This run uses the ASAP7 PDK with modified .lib files. The gates' delay, capacitance and power values were changed, so the results differ from those of the original ASAP7. The other PDK files (.lef, .gds, wire RC) are unchanged.

`src/rtl/key_scan_debounce.sv`:
```
// Four-key debouncer with one-cycle press, release and long-press pulses.
// A short press toggles that key's LED; any long press turns all LEDs off.
//
// state     | meaning
// IDLE      | key released and debounced
// PRESS_DEB | raw low seen, counting stable cycles before accepting the press
// HELD      | press accepted, counting toward the long-press pulse
// REL_DEB   | raw high seen while held, counting stable cycles before release
module key_scan_debounce #(
  parameter int DEBOUNCE_CYCLES = 1_000_000,
  parameter int LONG_CYCLES     = 50_000_000
) (
  input  logic       FPGA_CLK,
  input  logic       RST_N,
  input  logic [3:0] KEY,
  output logic [3:0] KEY_STATE,
  output logic [3:0] KEY_PRESS,
  output logic [3:0] KEY_RELEASE,
  output logic [3:0] KEY_LONG,
  output logic [3:0] LED
);

  localparam int DW = (DEBOUNCE_CYCLES > 1) ? $clog2(DEBOUNCE_CYCLES) : 1;
  localparam int HW = (LONG_CYCLES > 1) ? $clog2(LONG_CYCLES) : 1;
  localparam logic [DW-1:0] D_LAST = DW'(DEBOUNCE_CYCLES - 1);
  localparam logic [HW-1:0] H_LAST = HW'(LONG_CYCLES - 1);

  typedef enum logic [1:0] {IDLE, PRESS_DEB, HELD, REL_DEB} key_st_t;

  logic [3:0]    s1;
  logic [3:0]    s2;
  key_st_t       st   [4];
  logic [DW-1:0] dcnt [4];
  logic [HW-1:0] hcnt [4];
  logic [3:0]    long_fired;
  logic [3:0]    rel_hit;
  logic [3:0]    long_hit;
  logic [3:0]    toggle;
  logic          clear;

  // Decisions shared by the per-key FSMs and the LED register.
  always_comb begin
    rel_hit  = '0;
    long_hit = '0;
    for (int i = 0; i < 4; i++) begin
      rel_hit[i]  = (st[i] == REL_DEB) && s2[i] && (dcnt[i] == D_LAST);
      long_hit[i] = (st[i] == HELD) && !s2[i] && !long_fired[i] &&
                    (hcnt[i] == H_LAST);
    end
    toggle = rel_hit & ~long_fired;
    clear  = |long_hit;
  end

  always_ff @(posedge FPGA_CLK) begin
    if (!RST_N) begin
      s1          <= 4'b1111;
      s2          <= 4'b1111;
      long_fired  <= '0;
      KEY_STATE   <= '0;
      KEY_PRESS   <= '0;
      KEY_RELEASE <= '0;
      KEY_LONG    <= '0;
      LED         <= 4'b1111;
      for (int i = 0; i < 4; i++) begin
        st[i]   <= IDLE;
        dcnt[i] <= '0;
        hcnt[i] <= '0;
      end
    end else begin
      s1          <= KEY;
      s2          <= s1;
      KEY_PRESS   <= '0;
      KEY_RELEASE <= '0;
      KEY_LONG    <= '0;
      LED         <= clear ? 4'b1111 : (LED ^ toggle);
      for (int i = 0; i < 4; i++) begin
        case (st[i])
          IDLE: begin
            if (!s2[i]) begin
              st[i]   <= PRESS_DEB;
              dcnt[i] <= '0;
            end
          end
          PRESS_DEB: begin
            if (s2[i]) begin
              st[i] <= IDLE;
            end else if (dcnt[i] == D_LAST) begin
              st[i]         <= HELD;
              KEY_PRESS[i]  <= 1'b1;
              KEY_STATE[i]  <= 1'b1;
              hcnt[i]       <= '0;
              long_fired[i] <= 1'b0;
            end else begin
              dcnt[i] <= dcnt[i] + DW'(1);
            end
          end
          HELD: begin
            if (s2[i]) begin
              st[i]   <= REL_DEB;
              dcnt[i] <= '0;
            end else if (long_hit[i]) begin
              KEY_LONG[i]   <= 1'b1;
              long_fired[i] <= 1'b1;
            end else if (!long_fired[i]) begin
              hcnt[i] <= hcnt[i] + HW'(1);
            end
          end
          REL_DEB: begin
            // A bounce back to low resumes the hold count where it left off.
            if (!s2[i]) begin
              st[i] <= HELD;
            end else if (rel_hit[i]) begin
              st[i]          <= IDLE;
              KEY_RELEASE[i] <= 1'b1;
              KEY_STATE[i]   <= 1'b0;
            end else begin
              dcnt[i] <= dcnt[i] + DW'(1);
            end
          end
          default: st[i] <= IDLE;
        endcase
      end
    end
  end

endmodule
```
`config.mk`:
```
export PLATFORM = asap7
export DESIGN_NAME = key_scan_debounce
export DESIGN_NICKNAME = d
export VERILOG_FILES = /design/src/rtl/key_scan_debounce.sv
export SDC_FILE = /design/constraint.sdc
export NUM_CORES = 1
export LEC_CHECK = 0
export ABC_AREA = 1
export BC_NLDM_LIB_FILES = /design/modified/asap7sc7p5t_AO_RVT_FF_nldm_211120.lib /design/modified/asap7sc7p5t_INVBUF_RVT_FF_nldm_220122.lib /design/modified/asap7sc7p5t_OA_RVT_FF_nldm_211120.lib /design/modified/asap7sc7p5t_SIMPLE_RVT_FF_nldm_211120.lib /design/modified/asap7sc7p5t_SEQ_RVT_FF_nldm_220123.lib
export BUFFER_PORTS_ARGS = -buffer_cell BUFx4_ASAP7_75t_R
export CORE_MARGIN = 1.2
export CORE_UTILIZATION = 50
export CORNER = BC
export CTS_CLUSTER_SIZE = 24
export DETAILED_ROUTE_END_ITERATION = 7
export PLACE_DENSITY = 0.78
export SLEW_MARGIN = 25
export SYNTH_ARGS = -nofsm -noshare
export SYNTH_HDL_FRONTEND = slang
export SYNTH_SLANG_ARGS = --single-unit
export TNS_END_PERCENT = 100
```
`constraint.sdc`:
```
# times in ps, capacitances in fF
create_clock -name FPGA_CLK -period 480 [get_ports FPGA_CLK]
set_input_delay 144 -clock FPGA_CLK [delete_from_list [all_inputs] [get_ports FPGA_CLK]]
set_output_delay 144 -clock FPGA_CLK [all_outputs]
set_load 1 [all_outputs]
```
`asap7_excerpts/config.mk`:
```
# From asap7/config.mk (excerpt)
# The design's config.mk overrides what is set with ?=.
export DONT_USE_CELLS          = *x1p*_ASAP7* *xp*_ASAP7*
export DONT_USE_CELLS          += SDF* ICG*
export IO_PLACER_H             ?= M4
export IO_PLACER_V             ?= M5
export MIN_ROUTING_LAYER       ?= M2
export MIN_CLK_ROUTING_LAYER   ?= M4
export MAX_ROUTING_LAYER       ?= M7
```
`asap7_excerpts/tech.lef`:
```
# From asap7/lef/asap7_tech_1x_201209.lef (excerpt)
LAYER M2
  TYPE ROUTING ;
  DIRECTION HORIZONTAL ;
  WIDTH 0.018 ;
  PITCH 0.045 0.036 ;
END M2
LAYER M3
  TYPE ROUTING ;
  DIRECTION VERTICAL ;
  PITCH 0.036 ;
  WIDTH 0.018 ;
END M3
LAYER M4
  TYPE ROUTING ;
  DIRECTION HORIZONTAL ;
  PITCH 0.048 ;
  WIDTH 0.024 ;
END M4
LAYER M5
  TYPE ROUTING ;
  DIRECTION VERTICAL ;
  PITCH 0.048 ;
  WIDTH 0.024 ;
END M5
LAYER M6
  TYPE ROUTING ;
  DIRECTION HORIZONTAL ;
  PITCH 0.064 ;
  WIDTH 0.032 ;
END M6
LAYER M7
  TYPE ROUTING ;
  DIRECTION VERTICAL ;
  PITCH 0.064 ;
  WIDTH 0.032 ;
  TYPE ROUTING ;
  DIRECTION VERTICAL ;
END M7
# From asap7/lef/asap7sc7p5t_28_R_1x_220121a.lef (excerpt)
SITE asap7sc7p5t
  CLASS CORE ;
  SIZE 0.054 BY 0.270 ;
END asap7sc7p5t
```
`asap7_excerpts/setRC.tcl`:
```
# From asap7/setRC.tcl (excerpt)
# kohm/um and fF/um, for estimates until the routed wires are extracted.
set_layer_rc -layer M2 -resistance 4.62311E-02 -capacitance 1.84542E-01
set_layer_rc -layer M3 -resistance 3.63251E-02 -capacitance 1.53955E-01
set_layer_rc -layer M4 -resistance 2.03083E-02 -capacitance 1.89434E-01
set_layer_rc -layer M5 -resistance 1.93005E-02 -capacitance 1.71593E-01
set_layer_rc -layer M6 -resistance 1.18619E-02 -capacitance 1.76146E-01
set_layer_rc -layer M7 -resistance 1.25311E-02 -capacitance 1.47030E-01
set_wire_rc -signal -resistance 3.23151E-02 -capacitance 1.73323E-01
set_wire_rc -clock -resistance 5.13971E-02 -capacitance 1.44549E-01
```
`asap7_excerpts/modified/cells.lib`:
```
/* Modified .lib (not the original ASAP7 values) */
/* Excerpt of the modified library that the flow read. It holds, for a selection of cell families,
   the type with the most instances after synthesis (run 1). It also covers part of the worst setup
   path after layout (run 1). Some of that path's arcs have their delay table, with only the index
   points near the path's slews and loads. The other tables are samples, cut to their first index
   points. Units and nominal conditions, the same in each file, are given once. Other cells,
   attributes and tables are omitted. */
/* /design/modified/asap7sc7p5t_AO_RVT_FF_nldm_211120.lib (modified) */
library (asap7sc7p5t_AO_RVT_FF_nldm_211120) {
  delay_model : table_lookup;
  capacitive_load_unit (1,ff);
  leakage_power_unit : "1pW";
  time_unit : "1ps";
  voltage_unit : "1V";
  nom_voltage : 0.77;
  lu_table_template (delay_template_7x7_x1) {
    variable_1 : input_net_transition;
    variable_2 : total_output_net_capacitance;
  }
  cell (AO21x1_ASAP7_75t_R) {
    area : 0.08748;
    leakage_power () {
      value : 41.0076;
    }
    pin (Y) {
      direction : output;
      function : "(A1 * A2) + (B)";
      max_capacitance : 46.08;
      timing () {
        related_pin : "A1";
        timing_sense : positive_unate;
        timing_type : combinational;
        cell_rise (delay_template_7x7_x1) {
          index_1 ("5, 10");
          index_2 ("0.72, 1.44, 2.88");
          values ( \
            "15.2588, 18.0737, 23.1157", \
            "16.3453, 19.1648, 24.2001" \
          );
        }
      }
    }
    pin (A1) {
      direction : input;
      capacitance : 0.713009;
      rise_capacitance : 0.713009;
      fall_capacitance : 0.703337;
    }
    pin (A2) {
      direction : input;
      capacitance : 0.729299;
      rise_capacitance : 0.729299;
      fall_capacitance : 0.729101;
    }
    pin (B) {
      direction : input;
      capacitance : 0.729632;
      rise_capacitance : 0.720841;
      fall_capacitance : 0.729632;
    }
  }
}
/* /design/modified/asap7sc7p5t_INVBUF_RVT_FF_nldm_220122.lib (modified) */
library (asap7sc7p5t_INVBUF_RVT_FF_nldm_211120) {
  lu_table_template (delay_template_7x7_x1) {
    variable_1 : input_net_transition;
    variable_2 : total_output_net_capacitance;
  }
  cell (BUFx2_ASAP7_75t_R) {
    area : 0.0729;
    leakage_power () {
      value : 44.3591;
    }
    pin (Y) {
      direction : output;
      function : "A";
      max_capacitance : 92.16;
    }
    pin (A) {
      direction : input;
      capacitance : 0.496256;
      rise_capacitance : 0.496256;
      fall_capacitance : 0.495967;
    }
  }
  cell (BUFx4_ASAP7_75t_R) {
    area : 0.10206;
    pin (Y) {
      direction : output;
      function : "A";
      max_capacitance : 184.32;
      timing () {
        related_pin : "A";
        timing_sense : positive_unate;
        timing_type : combinational;
        cell_fall (delay_template_7x7_x1) {
          index_1 ("10, 20");
          index_2 ("2.88, 5.76");
          values ( \
            "24.9525, 28.1393", \
            "29.1845, 32.3526" \
          );
        }
      }
    }
    pin (A) {
      direction : input;
      capacitance : 0.500491;
      rise_capacitance : 0.500491;
      fall_capacitance : 0.500081;
    }
  }
  cell (INVx1_ASAP7_75t_R) {
    area : 0.04374;
    leakage_power () {
      value : 12.3942;
    }
    pin (Y) {
      direction : output;
      function : "!A";
      max_capacitance : 46.08;
      timing () {
        related_pin : "A";
        timing_sense : negative_unate;
        timing_type : combinational;
        cell_fall (delay_template_7x7_x1) {
          index_1 ("10, 20, 40, 80");
          index_2 ("0.72, 1.44");
          values ( \
            "6.9152, 9.28595", \
            "8.70644, 11.8874", \
            "10.9407, 15.2295", \
            "13.5791, 19.3342" \
          );
        }
      }
    }
    pin (A) {
      direction : input;
      capacitance : 0.752088;
      rise_capacitance : 0.752046;
      fall_capacitance : 0.752088;
    }
  }
}
/* /design/modified/asap7sc7p5t_OA_RVT_FF_nldm_211120.lib (modified) */
library (asap7sc7p5t_OA_RVT_FF_nldm_211120) {
  lu_table_template (delay_template_7x7_x1) {
    variable_1 : input_net_transition;
    variable_2 : total_output_net_capacitance;
  }
  power_lut_template (power_template_7x7_x1) {
    variable_1 : input_transition_time;
    variable_2 : total_output_net_capacitance;
  }
  cell (OAI22x1_ASAP7_75t_R) {
    area : 0.1458;
    leakage_power () {
      value : 54.0351;
    }
    pin (Y) {
      direction : output;
      function : "(!A1 * !A2) + (!B1 * !B2)";
      max_capacitance : 46.08;
      timing () {
        related_pin : "A1";
        timing_sense : negative_unate;
        timing_type : combinational;
        cell_rise (delay_template_7x7_x1) {
          index_1 ("5, 10");
          index_2 ("0.72, 1.44");
          values ( \
            "6.59907, 8.36238", \
            "7.57361, 9.33174" \
          );
        }
      }
      internal_power () {
        related_pin : "B2";
        when : "(!A1 * A2 * !B1)";
        rise_power (power_template_7x7_x1) {
          index_1 ("5, 10, 20");
          index_2 ("0.72, 1.44, 2.88");
          values ( \
            "0.468806, 0.47005, 0.473037", \
            "0.460772, 0.461156, 0.466403", \
            "0.459322, 0.460254, 0.458168" \
          );
        }
      }
    }
    pin (A1) {
      direction : input;
      capacitance : 1.22159;
      rise_capacitance : 1.20492;
      fall_capacitance : 1.22159;
    }
    pin (A2) {
      direction : input;
      capacitance : 1.36189;
      rise_capacitance : 1.36189;
      fall_capacitance : 1.36091;
    }
    pin (B1) {
      direction : input;
      capacitance : 1.12648;
      rise_capacitance : 1.12507;
      fall_capacitance : 1.12648;
    }
    pin (B2) {
      direction : input;
      capacitance : 1.27425;
      rise_capacitance : 1.27425;
      fall_capacitance : 1.25747;
    }
  }
}
/* /design/modified/asap7sc7p5t_SIMPLE_RVT_FF_nldm_211120.lib (modified) */
library (asap7sc7p5t_SIMPLE_RVT_FF_nldm_250407) {
  lu_table_template (delay_template_7x7) {
    variable_1 : input_net_transition;
    variable_2 : total_output_net_capacitance;
  }
  power_lut_template (power_template_7x7) {
    variable_1 : input_transition_time;
    variable_2 : total_output_net_capacitance;
  }
  cell (AND3x1_ASAP7_75t_R) {
    area : 0.08748;
    cell_leakage_power : 44.4928;
    leakage_power () {
      value : 44.4928;
    }
    pin (Y) {
      direction : output;
      function : "(A * B * C)";
      max_capacitance : 46.08;
      timing () {
        related_pin : "A";
        timing_sense : positive_unate;
        timing_type : combinational;
        cell_rise (delay_template_7x7) {
          index_1 ("5, 10, 20");
          index_2 ("0.72, 1.44");
          values ( \
            "11.2241, 13.0483", \
            "12.1189, 13.9329", \
            "13.8926, 15.7162" \
          );
        }
      }
    }
    pin (A) {
      direction : input;
      capacitance : 0.699055;
      rise_capacitance : 0.698092;
      fall_capacitance : 0.699055;
    }
    pin (B) {
      direction : input;
      capacitance : 0.655318;
      rise_capacitance : 0.655318;
      fall_capacitance : 0.643365;
    }
    pin (C) {
      direction : input;
      capacitance : 0.690596;
      rise_capacitance : 0.690596;
      fall_capacitance : 0.677821;
    }
  }
  cell (NAND2x1_ASAP7_75t_R) {
    area : 0.08748;
    cell_leakage_power : 57.688;
    leakage_power () {
      value : 57.688;
    }
    pin (Y) {
      direction : output;
      function : "(!A) + (!B)";
      max_capacitance : 46.08;
      timing () {
        related_pin : "A";
        timing_sense : negative_unate;
        timing_type : combinational;
        cell_rise (delay_template_7x7) {
          index_1 ("5, 10");
          index_2 ("0.72, 1.44");
          values ( \
            "9.15083, 11.5135", \
            "11.0849, 13.4617" \
          );
        }
      }
    }
    pin (A) {
      direction : input;
      capacitance : 0.960292;
      rise_capacitance : 0.960292;
      fall_capacitance : 0.930326;
    }
    pin (B) {
      direction : input;
      capacitance : 0.961689;
      rise_capacitance : 0.960257;
      fall_capacitance : 0.961689;
    }
  }
  cell (NOR2x1_ASAP7_75t_R) {
    area : 0.08748;
    cell_leakage_power : 16.973;
    leakage_power () {
      value : 16.973;
    }
    pin (Y) {
      direction : output;
      function : "(!A * !B)";
      max_capacitance : 46.08;
      timing () {
        related_pin : "A";
        timing_sense : negative_unate;
        timing_type : combinational;
        cell_rise (delay_template_7x7) {
          index_1 ("5, 10, 20");
          index_2 ("0.72, 1.44, 2.88");
          values ( \
            "7.07036, 9.03887, 12.889", \
            "8.34035, 10.3717, 14.2411", \
            "9.97651, 12.3984, 16.6979" \
          );
        }
      }
    }
    pin (A) {
      direction : input;
      capacitance : 0.904235;
      rise_capacitance : 0.873783;
      fall_capacitance : 0.904235;
    }
    pin (B) {
      direction : input;
      capacitance : 0.916478;
      rise_capacitance : 0.916478;
      fall_capacitance : 0.914851;
    }
  }
  cell (OR2x2_ASAP7_75t_R) {
    area : 0.08748;
    cell_leakage_power : 46.9916;
    leakage_power () {
      value : 46.9916;
    }
    pin (Y) {
      direction : output;
      function : "(A) + (B)";
      max_capacitance : 92.16;
      timing () {
        related_pin : "A";
        timing_sense : positive_unate;
        timing_type : combinational;
        cell_rise (delay_template_7x7) {
          index_1 ("5, 10, 20");
          index_2 ("1.44, 2.88");
          values ( \
            "15.5692, 18.1365", \
            "17.2704, 19.831", \
            "20.4766, 23.0372" \
          );
        }
      }
    }
    pin (A) {
      direction : input;
      capacitance : 0.683202;
      rise_capacitance : 0.668198;
      fall_capacitance : 0.683202;
    }
    pin (B) {
      direction : input;
      capacitance : 0.68073;
      rise_capacitance : 0.68073;
      fall_capacitance : 0.68005;
    }
  }
  cell (XOR2x2_ASAP7_75t_R) {
    area : 0.16038;
    cell_leakage_power : 59.9336;
    leakage_power () {
      value : 59.9336;
    }
    pin (Y) {
      direction : output;
      function : "(A * !B) + (!A * B)";
      max_capacitance : 92.16;
      timing () {
        related_pin : "A";
        timing_sense : non_unate;
        timing_type : combinational;
        cell_rise (delay_template_7x7) {
          index_1 ("5, 10");
          index_2 ("1.44, 2.88");
          values ( \
            "17.6032, 19.5733", \
            "18.7214, 20.6946" \
          );
        }
      }
      internal_power () {
        related_pin : "B";
        rise_power (power_template_7x7) {
          index_1 ("5, 10");
          index_2 ("1.44, 2.88, 5.76");
          values ( \
            "1.06329, 1.07439, 1.09271", \
            "1.05322, 1.06657, 1.08107" \
          );
        }
      }
    }
    pin (A) {
      direction : input;
      capacitance : 0.995826;
      rise_capacitance : 0.918719;
      fall_capacitance : 0.995826;
    }
    pin (B) {
      direction : input;
      capacitance : 1.08174;
      rise_capacitance : 1.08174;
      fall_capacitance : 1.0752;
    }
  }
}
/* /design/modified/asap7sc7p5t_SEQ_RVT_FF_nldm_220123.lib (modified) */
library (asap7sc7p5t_SEQ_RVT_FF_nldm_220123) {
  lu_table_template (delay_template_7x7) {
    variable_1 : input_net_transition;
    variable_2 : total_output_net_capacitance;
  }
  power_lut_template (passive_power_template_7x1) {
    variable_1 : input_transition_time;
  }
  cell (DFFHQNx1_ASAP7_75t_R) {
    area : 0.2916;
    leakage_power () {
      value : 117.544;
    }
    pin (QN) {
      direction : output;
      function : "IQN";
      max_capacitance : 46.08;
      timing () {
        related_pin : "CLK";
        timing_sense : non_unate;
        timing_type : rising_edge;
        cell_rise (delay_template_7x7) {
          index_1 ("5, 10, 20, 40");
          index_2 ("1.44, 2.88");
          values ( \
            "43.7617, 50.1888", \
            "45.5708, 52.0052", \
            "48.6455, 55.0714", \
            "53.0255, 59.4492" \
          );
        }
      }
    }
    pin (CLK) {
      direction : input;
      capacitance : 0.52201;
      rise_capacitance : 0.517449;
      fall_capacitance : 0.52201;
      internal_power () {
        when : "(!D * !QN)";
        fall_power (passive_power_template_7x1) {
          index_1 ("5, 10, 20");
          values ( \
            "0.518256, 0.514073, 0.510349" \
          );
        }
      }
    }
    pin (D) {
      direction : input;
      capacitance : 0.62135;
      rise_capacitance : 0.62135;
      fall_capacitance : 0.619256;
    }
    ff (IQN,IQNN) {
      clocked_on : "CLK";
      next_state : "!D";
    }
  }
}
```
Results with the modified .lib:
Cells and area after synthesis (run 1), for the excerpt's cell types:

Instances and area
* DFFHQNx1: number 224, area 65.318 µm²
* AND3x1: number 207, area 18.108 µm²
* INVx1: number 197, area 8.617 µm²
* NOR2x1: number 139, area 12.160 µm²
* OAI22x1: number 137, area 19.975 µm²
* XOR2x2: number 134, area 21.491 µm²
* BUFx2: number 57, area 4.155 µm²
* NAND2x1: number 54, area 4.724 µm²
* AO21x1: number 17, area 1.487 µm²
* OR2x2: number 8, area 0.700 µm²
* types not in the excerpt (25): number 381, area 40.255 µm²
* total: number 1555, area 196.990 µm²

Slew, load and delay along the final worst setup path (run 1):

With extracted wires. A load is pins plus wire; the timer also models wire resistance, so a delay can differ from the table's value at that load.

* path type: register to output
* launch clock arrival: 90.3 ps

Arcs
* DFFHQNx1: arc CLK -> QN, edge in and out rise -> rise, input wire delay 0.0 ps, input slew 13.8 ps, fanout 2, load capacitance 2.29 fF, cell delay 50.5 ps, arrival at the output 140.7 ps
* INVx1: arc A -> Y, edge in and out rise -> fall, input wire delay 0.2 ps, input slew 26.8 ps, fanout 1, load capacitance 1.15 fF, cell delay 11.5 ps, arrival at the output 152.4 ps
* BUFx4: arc A -> Y, edge in and out fall -> fall, input wire delay 0.2 ps, input slew 14.1 ps, fanout 1, load capacitance 1.15 fF, cell delay 24.8 ps, arrival at the output 177.4 ps

* data arrival time: 177.5 ps
* required time: 336.0 ps
* setup slack: 158.5 ps

Results with the modified .lib:
==> results of run 1 <==
## cells by family after synthesis
family,Yosys count,synth area share [%]
flip-flops,224,33.16
buffers and inverters,306,9.163
AND/OR/NAND/NOR,646,30.35
AO/OA/AOI/OAI,237,15.77
XOR/XNOR,142,11.56
## flip-flops by register name (all words and copies together) (netlist names)
register     flops
s2               4
hcnt           104
st               8
long_fired       4
LED              4
KEY_LONG         4
dcnt            80
KEY_PRESS        4
s1               4
KEY_RELEASE      4
KEY_STATE        4
## power groups by stage
| stage | registers, mW | clock network [mW] | logic [mW] |
|---|---|---|---|
| after global placement | 0.531 | 0 | 0.0691 |
| after global routing | 0.514 | 0.779 | 0.0728 |
| after CTS | 0.514 | 0.753 | 0.0700 |
| after floorplan | 0.529 | 0 | 0.0740 |
| final | 0.514 | 0.744 | 0.0696 |
| after detailed placement | 0.531 | 0 | 0.0699 |
## cell type report
cell class	count	area share, %
multi-input combinational	1025	55.93
sequential	224	32.15
inverter	206	4.529
clock buffer	47	3.538
tap	144	2.067
timing repair buffer	31	1.572
clock inverter	7	0.2081
## final timing paths
check	startpoint	end	slack, ps	cells after the start
worst max register to register	dcnt[0][0]	dcnt[0][4]	173	7
worst max-delay path	LED[2]	LED[2]	158	2
worst min register to register	s1[1]	s2[1]	34	1
worst min-delay path	s1[1]	s2[1]	34	1
## layer usage
metal	global-route usage [%]	part of all wire, %	up-vias
M7	0	0	-
M6	0	0	0
M5	1.046	1.9	0
M4	1.418	5.4	50
M3	14.49	49	347
M2	17.14	43	6679
M1	-	-	5072
## worst max-delay path: stages, from the launching register on
cell and delay [ps]:
DFFHQNx1 50, INVx1 11, BUFx4 25
## stage by stage
| step | hold slack (ps) | util (%) |
|---|---|---|
| after floorplan | 35.72 | - |
| after global placement | 35.87 | 50.89 |
| after detailed placement | 35.93 | 50.89 |
| after CTS | 34.17 | 52.87 |
| after global routing | 34.91 | 52.87 |
| final | 33.99 | 52.87 |
## layout by cell type, fill, tap and decap left out
| master | instances |
|---|---|
| BUFx4 | 36 |
| AND5x1 | 8 |
| AO21x1 | 17 |
| INVx4 | 1 |
| NAND3x1 | 8 |
| BUFx3 | 4 |
| NAND2x2 | 6 |
| AND2x4 | 1 |
| NOR2x1 | 139 |
| OR4x1 | 4 |
| OR3x1 | 2 |
| AOI21x1 | 10 |
| OAI21x1 | 66 |
| AND3x4 | 1 |
| XOR2x2 | 134 |
| NOR3x1 | 5 |
| AND4x2 | 1 |
| INVx2 | 12 |
| AND4x1 | 67 |
| OA211x2 | 2 |
| OA21x2 | 5 |
| BUFx8 | 28 |
| BUFx6f | 10 |
| OAI22x1 | 137 |
| DFFHQNx1 | 224 |
| NOR3x2 | 1 |
| INVx3 | 3 |
| AND3x1 | 207 |
| OR2x2 | 8 |
| NOR2x2 | 5 |
| AND2x2 | 129 |
| INVx1 | 197 |
| NAND2x1 | 54 |
| XNOR2x2 | 8 |
==> reports/results.txt, run 1 <==
Worst setup margin: 158.5 ps
Placed inst area: 195.5 um^2
Clk pin slew, worst setup/hold paths: 14 ps
Max Cap Viol: 0
Data arrival, critical path: 178 ps
Synth top area cells: DFFHQNx1, XOR2x2, OAI22x1
Root buffer cell: BUFx4
Register area: 65.32 um^2
DR vias: 12150
Area growth from synthesis to layout: 3.124%
Drt via density: 7.214
Avg Synthesized Cell Area: 0.1267 um^2
Yosys reg bits: 224
Cell Int Power: 1.009 mW
HP Class: flip-flop to flip-flop
Sw Share: 23.99%
Filler Cell Count: 1867
Post-CTS Hold Buffers: 0
Antenna viol nets, final: 0
Worst VDD drop: 2.737 mV
Number of clock sinks: 224
Post-synth top area cell: DFFHQNx1
Wire length on M4: 160 um
Worst-Skew Late Latency: 92 ps
H-tree depth: 1
Async SR Flop Fraction: 0%
Post-Syn Area: 197.0 um^2
# diodes: 0
Std-Cell Rows: 72
Top fanout value on the critical path: 2
Die Wd: 22.25 um
Most common cell in the netlist: DFFHQNx1
Pins Over Slew Limit: 0
Post-synthesis net count: 1561
Fraction of layout cells with a size suffix above 1: 25.65%
Worst-Margin Slew: 143.8 ps
Area of the multi-input gates: 113.6 um^2
Unrepaired setup endpoints after global routing: no
Final setup vio count: 0
Lkg Pwr: 77.07 nW
Total gr overflow: 0
Initial DRC count: 300
Vias in the first global route: 11420
IO buf count: 25
Num CTS Buffers: 30
Synth Flop Type: DFFHQNx1
YS warnings: 1
Sw power: 318.3 uW
PD cells: 6532 mW/mm^2
Total design power: 1.327 mW
Critical path endpoint category: output pin
Final period util: 66.98%
RD Place Congestion: 0.5520
Total wire length: 2959 um
DRT Pass-1 Iters: 4
Run status: finished clean
GRT Overall Usage: 7.061%
Post-synth top cells: DFFHQNx1, AND3x1, INVx1
Clk pwr share: 56.0%
DRC Markers: 0
Startpoint types: flip-flop
Post-route design area: 203.1 um^2
Post-Synthesis Cells: 1555
M3 routed WL: 1460 um
M2 Wirelength: 1282 um
Initial Util: 51.27%
Logic pwr share: 5.2%
Reg power frac: 38.7%
Post-CTS sizing: 0
Post-route minimum period: 321.5 ps
Count of unique library cells instantiated by Yosys: 35
First-pass GRT wire length: 5028 um
I/O pin cnt: 26
Die Span Y: 22.25 um
CP Class: flip-flop to output pin
Final hold vios: 0
Nets: 1524
Max Buffers Root-to-Sink: 3
Wire per inst: 1.757 um
Final non-filler cell total: 1684
Fmax: 3.110 GHz
Setup TNS: 0 ps
Detailed Place HPWL: 2081 um
Share of the synthesized area in the top cell type: 33.16%
Die area: 495.0 um^2
Critical Path RT: 336 ps
Core Box Area: 384.2 um^2
Rel. slew slack: 55.08%
Layout Skew: 6.357 ps
Place WS: 82.86 ps
CTS tree: built
Post-Place Cells: 1630
# Post-CTS Setup Buffers: 0
Largest net degree at the start of global routing: 32
Sequential fraction of the synthesis area: 33.16%
Note: power is estimated with default switching activity, not from simulation.
==> run 2, diff against run 1 <==
ABC_AREA = 0   (was 1)
PLACE_DENSITY = 0.81   (was 0.78)
clock period = 275 ps   (was 480 ps; I/O delays follow)
Results with the modified .lib:
==> run 2 against run 1 <==
Clock skew is 0.31 ps lower. Worst hold slack worse by 20 ps. Non-clock buffer count is 156 higher. Critical path depth is 4 higher. Synthesized cell count is 13% lower. Sequential power is 73% higher. Largest cell class unchanged.
==> reports/results.txt, run 2 <==
I/O pin cnt: 26 (unchanged)
Share of the synthesized area in the top cell type: 38.74% (+5.6 points)
Area growth from synthesis to layout: 13.57%
Detailed Place HPWL: 2196 um (+5.5%)
Simple-gate area share of the yosys netlist: 31.01% (+0.66 points)
Initial DRC count: 303 (+1.0%)
# Post-CTS Setup Buffers: 0 (unchanged)
Commonest non-fill, non-tap cell in the layout: DFFHQNx1
Critical path endpoint category: flip-flop
Largest regs: hcnt: 104 flops, dcnt: 80 flops, st: 8 flops
PD cells: 11910 mW/mm^2 (+82%)
Die area: 431.1 um^2 (-13%)
Most common cell in the netlist: DFFHQNx1
RD Place Congestion: 0.5487 (-0.60%)
Drt via density: 7.377 (+2.3%)
Post-route minimum period: 267.4 ps
Run status: finished clean
Rel. slew slack: 76.25% (+21 points)
Die Wd: 20.76 um (-6.7%)
Largest net degree at the start of global routing: 20 (-38%)
Adder-cell area share of the yosys netlist: 0% (unchanged)
Register area: 65.32 um^2 (unchanged)
Layout Skew: 6.049 ps (-0.3085 ps)
Post-CTS Hold Buffers: 0 (unchanged)
CP Class: flip-flop to flip-flop
Clk pin slew, worst setup/hold paths: 15 ps (about the same)
Lkg Pwr: 78.34 nW (+1.6%)
Num CTS Buffers: 29 (-3.3%)
Post-Syn Area: 168.6 um^2 (-14%)
Data arrival, critical path: 344 ps (+166 ps)
Wire per inst: 1.792 um (+2.0%)
Unrepaired setup endpoints after global routing: no
Placed inst area: 184.0 um^2 (-5.9%)
DRC Markers: 0 (unchanged)
Startpoint types: flip-flop
Total wire length: 2941 um (-0.61%)
Fraction of layout cells with a size suffix above 1: 31.39% (+5.7 points)
Post-synth top area cell: DFFHQNx1
GRT Overall Usage: 8.160% (+1.1 points)
Initial Util: 50.92% (-0.35 points)
Main combinational cell family by area after synthesis: simple AND/OR/NAND/NOR gates
Post-CTS sizing: 0 (unchanged)
DRT Pass-1 Iters: 4 (unchanged)
# diodes: 0 (unchanged)
Async SR Flop Fraction: 0% (unchanged)
Most frequent cells in the layout: DFFHQNx1, INVx1, BUFx3, AO21x1, OR3x1
Critical Path RT: 351 ps (+15 ps)
Worst-Margin Slew: 76.00 ps (-67.75 ps)
Max Cap Viol: 0 (unchanged)
Area of the multi-input gates: 89.77 um^2 (-21%)
Final hold vios: 0 (unchanged)
Avg Synthesized Cell Area: 0.1248 um^2 (-1.5%)
Biggest register: hcnt
HP Class: input pin to flip-flop
Count of unique library cells instantiated by Yosys: 39 (+11%)
Pins Over Slew Limit: 0 (unchanged)
Final non-filler cell total: 1641 (-2.6%)
Die Span Y: 20.76 um (-6.7%)
Yosys reg bits: 224 (unchanged)
Nets: 1493 (-2.0%)
Final setup vio count: 0 (unchanged)
CTS tree: built
Sequential fraction of the synthesis area: 38.74% (+5.6 points)
Compound-Gate Fraction of Synth Area: 19.90% (+4.1 points)
Post-synthesis net count: 1357 (-13%)
DR vias: 12110 (-0.35%)
Vias in the first global route: 11300 (-1.0%)
Synth Flop Type: DFFHQNx1
Top fanout value on the critical path: 9 (+7)
Std-Cell Rows: 67 (-6.9%)
Root buffer cell: BUFx4
Post-route design area: 191.5 um^2 (-5.7%)
Post-Synthesis Cells: 1351 (-13%)
Max reg flops: 104 (unchanged)
Number of clock sinks: 224 (unchanged)
Max Buffers Root-to-Sink: 3 (unchanged)
Core Box Area: 331.2 um^2 (-14%)
Filler Cell Count: 1574 (-16%)
Post-synth top cells: DFFHQNx1, INVx1, AO21x1
Final period util: 97.22%
Antenna viol nets, final: 0 (unchanged)
Fmax: 3.740 GHz
IO buf count: 25 (unchanged)
Total gr overflow: 0 (unchanged)
Post-Place Cells: 1590 (-2.5%)
Synth top area cells: DFFHQNx1, AO21x1, INVx1
First-pass GRT wire length: 4974 um (-1.1%)
Worst VDD drop: 3.900 mV (+43%)
H-tree depth: 1 (unchanged)
Worst-Skew Late Latency: 90 ps (-2 ps)
XOR/XNOR share of the synthesized area: 2.188% (-9.4 points)
YS warnings: 1 (unchanged)
run 2: critical path, stage by stage (launching register included):
cell and delay [ps]:
DFFHQNx1 52, OR4x2 41, OR3x2 36, OR3x2 42, AO21x1 38, AO21x1 31, AOI21x1 12
run 2: cells by family (layout without fill, tap and decap cells):
kind of cell              count (synthesis)  after routing
AOI/OAI and AO/OA                       308            308
buffers and inverters                   250            406
xor gates and xnor gates                 23             23
DFF                                     224            224
and+or+nand+nor                         546            546
run 2: worst paths after layout:
check | startpoint | to | slack (ps) | cells past startpoint
hold / removal | KEY[2] | s1[2] | 14 | 2
setup reg to reg | dcnt[2][3] | dcnt[2][15] | 8 | 6
hold reg to reg | s1[3] | s2[3] | 37 | 1
setup / recovery | dcnt[2][3] | dcnt[2][15] | 8 | 6
run 2: layer usage:
| metal | part of all wire (%) | global-route usage [%] | wire (um) |
|---|---|---|---|
| M2 | 40 | 19.88 | 1189 |
| M3 | 49 | 16.71 | 1450 |
| M4 | 7.9 | 1.435 | 232 |
| M5 | 2.3 | 1.465 | 68 |
| M6 | 0 | 0 | 0 |
| M7 | 0 | 0 | 0 |
run 2: power by group:
group	internal, mW	leakage [nW]	switching [mW]
Combinational	0.0488	46.6	0.0572
Clock	0.845	3.21	0.442
Sequential	0.879	28.5	0.00859
run 2: final cells by class:
type	instances	area share [%]
timing repair buffer	187	9.190
sequential	224	34.11
multi-input combinational	877	46.88
clock buffer	49	3.830
inverter	168	3.891
clock inverter	2	0.06091
tap	134	2.041
run 2: stage by stage:
stage / total power [mW] / setup slack (ps) / hold slack (ps) / TNS (ps) / utilization, %
2_1_floorplan: 0.9990 / -19.71 / 35.72 / -153.6 / -
3_3_place_gp: 1.022 / -27.61 / 36.29 / -1269 / 55.58
3_5_place_dp: 1.023 / -29.71 / 35.96 / -1423 / 55.58
4_1_cts: 2.290 / 9.005 / 11.45 / 0 / 57.83
5_1_grt: 2.339 / 0.6475 / 7.873 / 0 / 57.83
6_report: 2.280 / 7.644 / 14.28 / 0 / 57.83
==> run 3, diff against run 2 <==
PLACE_DENSITY = 0.78   (was 0.81)
clock period = 330 ps   (was 275 ps; I/O delays follow)
Results with the modified .lib:
==> run 3 against run 2 <==
First-iteration DRC count up 3.6%. Non-clock buffer count down 129. Count of clock-buffer cells in the layout up 1. Fmax down 12%. Global-route usage down 0.53 points. Worst hold slack better by 17 ps. Setup slack better by 17 ps. Via count down 5.7%. Sequential cell count unchanged. Combinational power down 35%.
==> reports/results.txt, run 3 (synthesized netlist as in run 2, its figures left out) <==
Run status: finished clean
Antenna viol nets, final: 0 (unchanged)
Std-Cell Rows: 67 (unchanged)
Fraction of layout cells with a size suffix above 1: 24.42% (-7.0 points)
PD cells: 10550 mW/mm^2 (-11%)
Fmax: 3.275 GHz (-12%)
Filler Cell Count: 1630 (+3.6%)
Critical R2R Launch: dcnt[3][2]
DRC Markers: 0 (unchanged)
Post-route design area: 179.3 um^2 (-6.4%)
Setup TNS: 0 ps (unchanged)
Initial Util: 50.92% (unchanged)
Sw power: 419.9 uW (-17%)
Placed inst area: 171.7 um^2 (-6.7%)
Biggest register: hcnt
# Post-CTS Setup Buffers: 0 (unchanged)
Root buffer cell: BUFx4
Die Span Y: 20.76 um (unchanged)
CTS tree: built
Clk pwr share: 57.1% (+0.7 points)
Final setup vio count: 0 (unchanged)
Post-layout util: 54.15% (-3.7 points)
Startpoint types: flip-flop
Most frequent cells in the layout: DFFHQNx1, INVx1, AO21x1, OR3x1, AND3x1
Max reg flops: 104 (unchanged)
Post-route minimum period: 305.3 ps (+37.94 ps)
IO buf count: 25 (unchanged)
Critical Path RT: 410 ps (+59 ps)
Top fanout value on the critical path: 11 (+2)
Max Buffers Root-to-Sink: 3 (unchanged)
H-tree depth: 1 (unchanged)
HP Class: input pin to flip-flop
Total gr overflow: 0 (unchanged)
Largest regs: hcnt: 104 flops, dcnt: 80 flops, st: 8 flops
Worst-Skew Late Latency: 93 ps (+3 ps)
Initial DRC count: 314 (+3.6%)
Unrepaired setup endpoints after global routing: no
Die Wd: 20.76 um (unchanged)
Post-CTS sizing: 0 (unchanged)
Cell Int Power: 1.473 mW (-17%)
Vias in the first global route: 10760 (-4.8%)
Clk pin slew, worst setup/hold paths: 14 ps (about the same)
Area growth from synthesis to layout: 6.355%
Max Cap Viol: 0 (unchanged)
Drt via density: 7.540 (+2.2%)
Worst Setup SP: dcnt[3][2]
Detailed Place HPWL: 1989 um (-9.4%)
DRT Pass-1 Iters: 4 (unchanged)
CP Class: flip-flop to flip-flop
Lkg Pwr: 68.27 nW (-13%)
Die area: 431.1 um^2 (unchanged)
First-pass GRT wire length: 4691 um (-5.7%)
Worst-Margin Slew: 90.40 ps (+14.40 ps)
RD Place Congestion: 0.5463 (-0.44%)
Final hold vios: 0 (unchanged)
DR vias: 11420 (-5.7%)
Hold path startpoint: KEY[3]
Capturing point of the worst reg2reg path: dcnt[3][17]
GRT Overall Usage: 7.633% (-0.53 points)
Worst VDD drop: 3.891 mV (-0.24%)
Final period util: 92.51% (-4.7 points)
# diodes: 0 (unchanged)
Data arrival, critical path: 385 ps (+41 ps)
I/O pin cnt: 26 (unchanged)
Commonest non-fill, non-tap cell in the layout: DFFHQNx1
Pins Over Slew Limit: 0 (unchanged)
Total wire length: 2753 um (-6.4%)
Nets: 1364 (-8.6%)
CP Capture Point: dcnt[3][17]
Register area: 65.32 um^2 (unchanged)
Sw Share: 22.19% (-0.061 points)
Post-CTS Hold Buffers: 0 (unchanged)
Area of the multi-input gates: 89.55 um^2 (-0.24%)
Rel. slew slack: 71.75% (-4.5 points)
FF-to-FF setup slack: 25 ps (+17 ps)
Logic pwr share: 3.7% (-1.0 points)
Critical path endpoint category: flip-flop
Worst Reg-to-Reg Cells: 6 (unchanged)
Reg power frac: 39.2% (+0.3 points)
Num CTS Buffers: 29 (unchanged)
Layout Skew: 8.800 ps (+2.751 ps)
Largest net degree at the start of global routing: 20 (unchanged)
Number of clock sinks: 224 (unchanged)
Hold Worst Slack: 31.56 ps (+17.28 ps)
Core Box Area: 331.2 um^2 (unchanged)
Wire per inst: 1.818 um (+1.5%)
run 3: cell types whose count changed in the layout (fill, tap and decap cells not counted), sizes merged:
cell	before	now
BUF	236	108
INV	170	171
run 3: how the worst min path moves through the flow:
stage          slack (ps)     to  cells past startpoint
2_1_floorplan          36  s2[0]                      1
3_3_place_gp           36  s2[0]                      1
3_5_place_dp           36  s2[1]                      1
4_1_cts                28  s1[1]                      2
5_1_grt                25  s1[3]                      2
6_report               32  s1[3]                      2
run 3: final cells by class:
type                            instances  share of cell area (%)
Multi-Input combinational cell        877                   49.93
Sequential cell                       224                   36.42
Clock buffer                           50                   4.122
Inverter                              168                   4.122
Timing Repair Buffer                   58                   3.098
Tap cell                              134                   2.179
Clock inverter                          3                  0.1220
run 3: critical path: stages, from the launching register on:
cell      delay (ps)
DFFHQNx1          55
OR4x1             50
OR5x1             50
OR4x1             38
OR3x1             51
OR4x1             38
OAI21x1            6
run 3: through the flow:
stage | power (mW) | std cells | setup WS (ps)
floorplan | 0.8290 | 1351 | 5.913
global placement | 0.8359 | 1461 | 20.44
detailed placement | 0.8365 | 1461 | 19.38
CTS | 1.905 | 1514 | 24.59
global route | 1.940 | 1514 | 13.39
finish | 1.893 | 1514 | 24.70
run 3: layer usage:
metal | global-route usage [%] | vias up | wire length, um
M7 | 0 | - | 0
M6 | 0 | 0 | 0
M5 | 1.362 | 0 | 61
M4 | 1.292 | 55 | 188
M3 | 15.61 | 450 | 1353
M2 | 18.68 | 6154 | 1149
M1 | - | 4757 | -
run 3: power by group through the flow:
stage	logic, mW	clock network [mW]	registers [mW]
detailed placement	0.0696	0	0.767
global route	0.0729	1.12	0.742
global placement	0.0691	0	0.767
finish	0.0694	1.08	0.742
CTS	0.0696	1.09	0.742
floorplan	0.0669	0	0.762
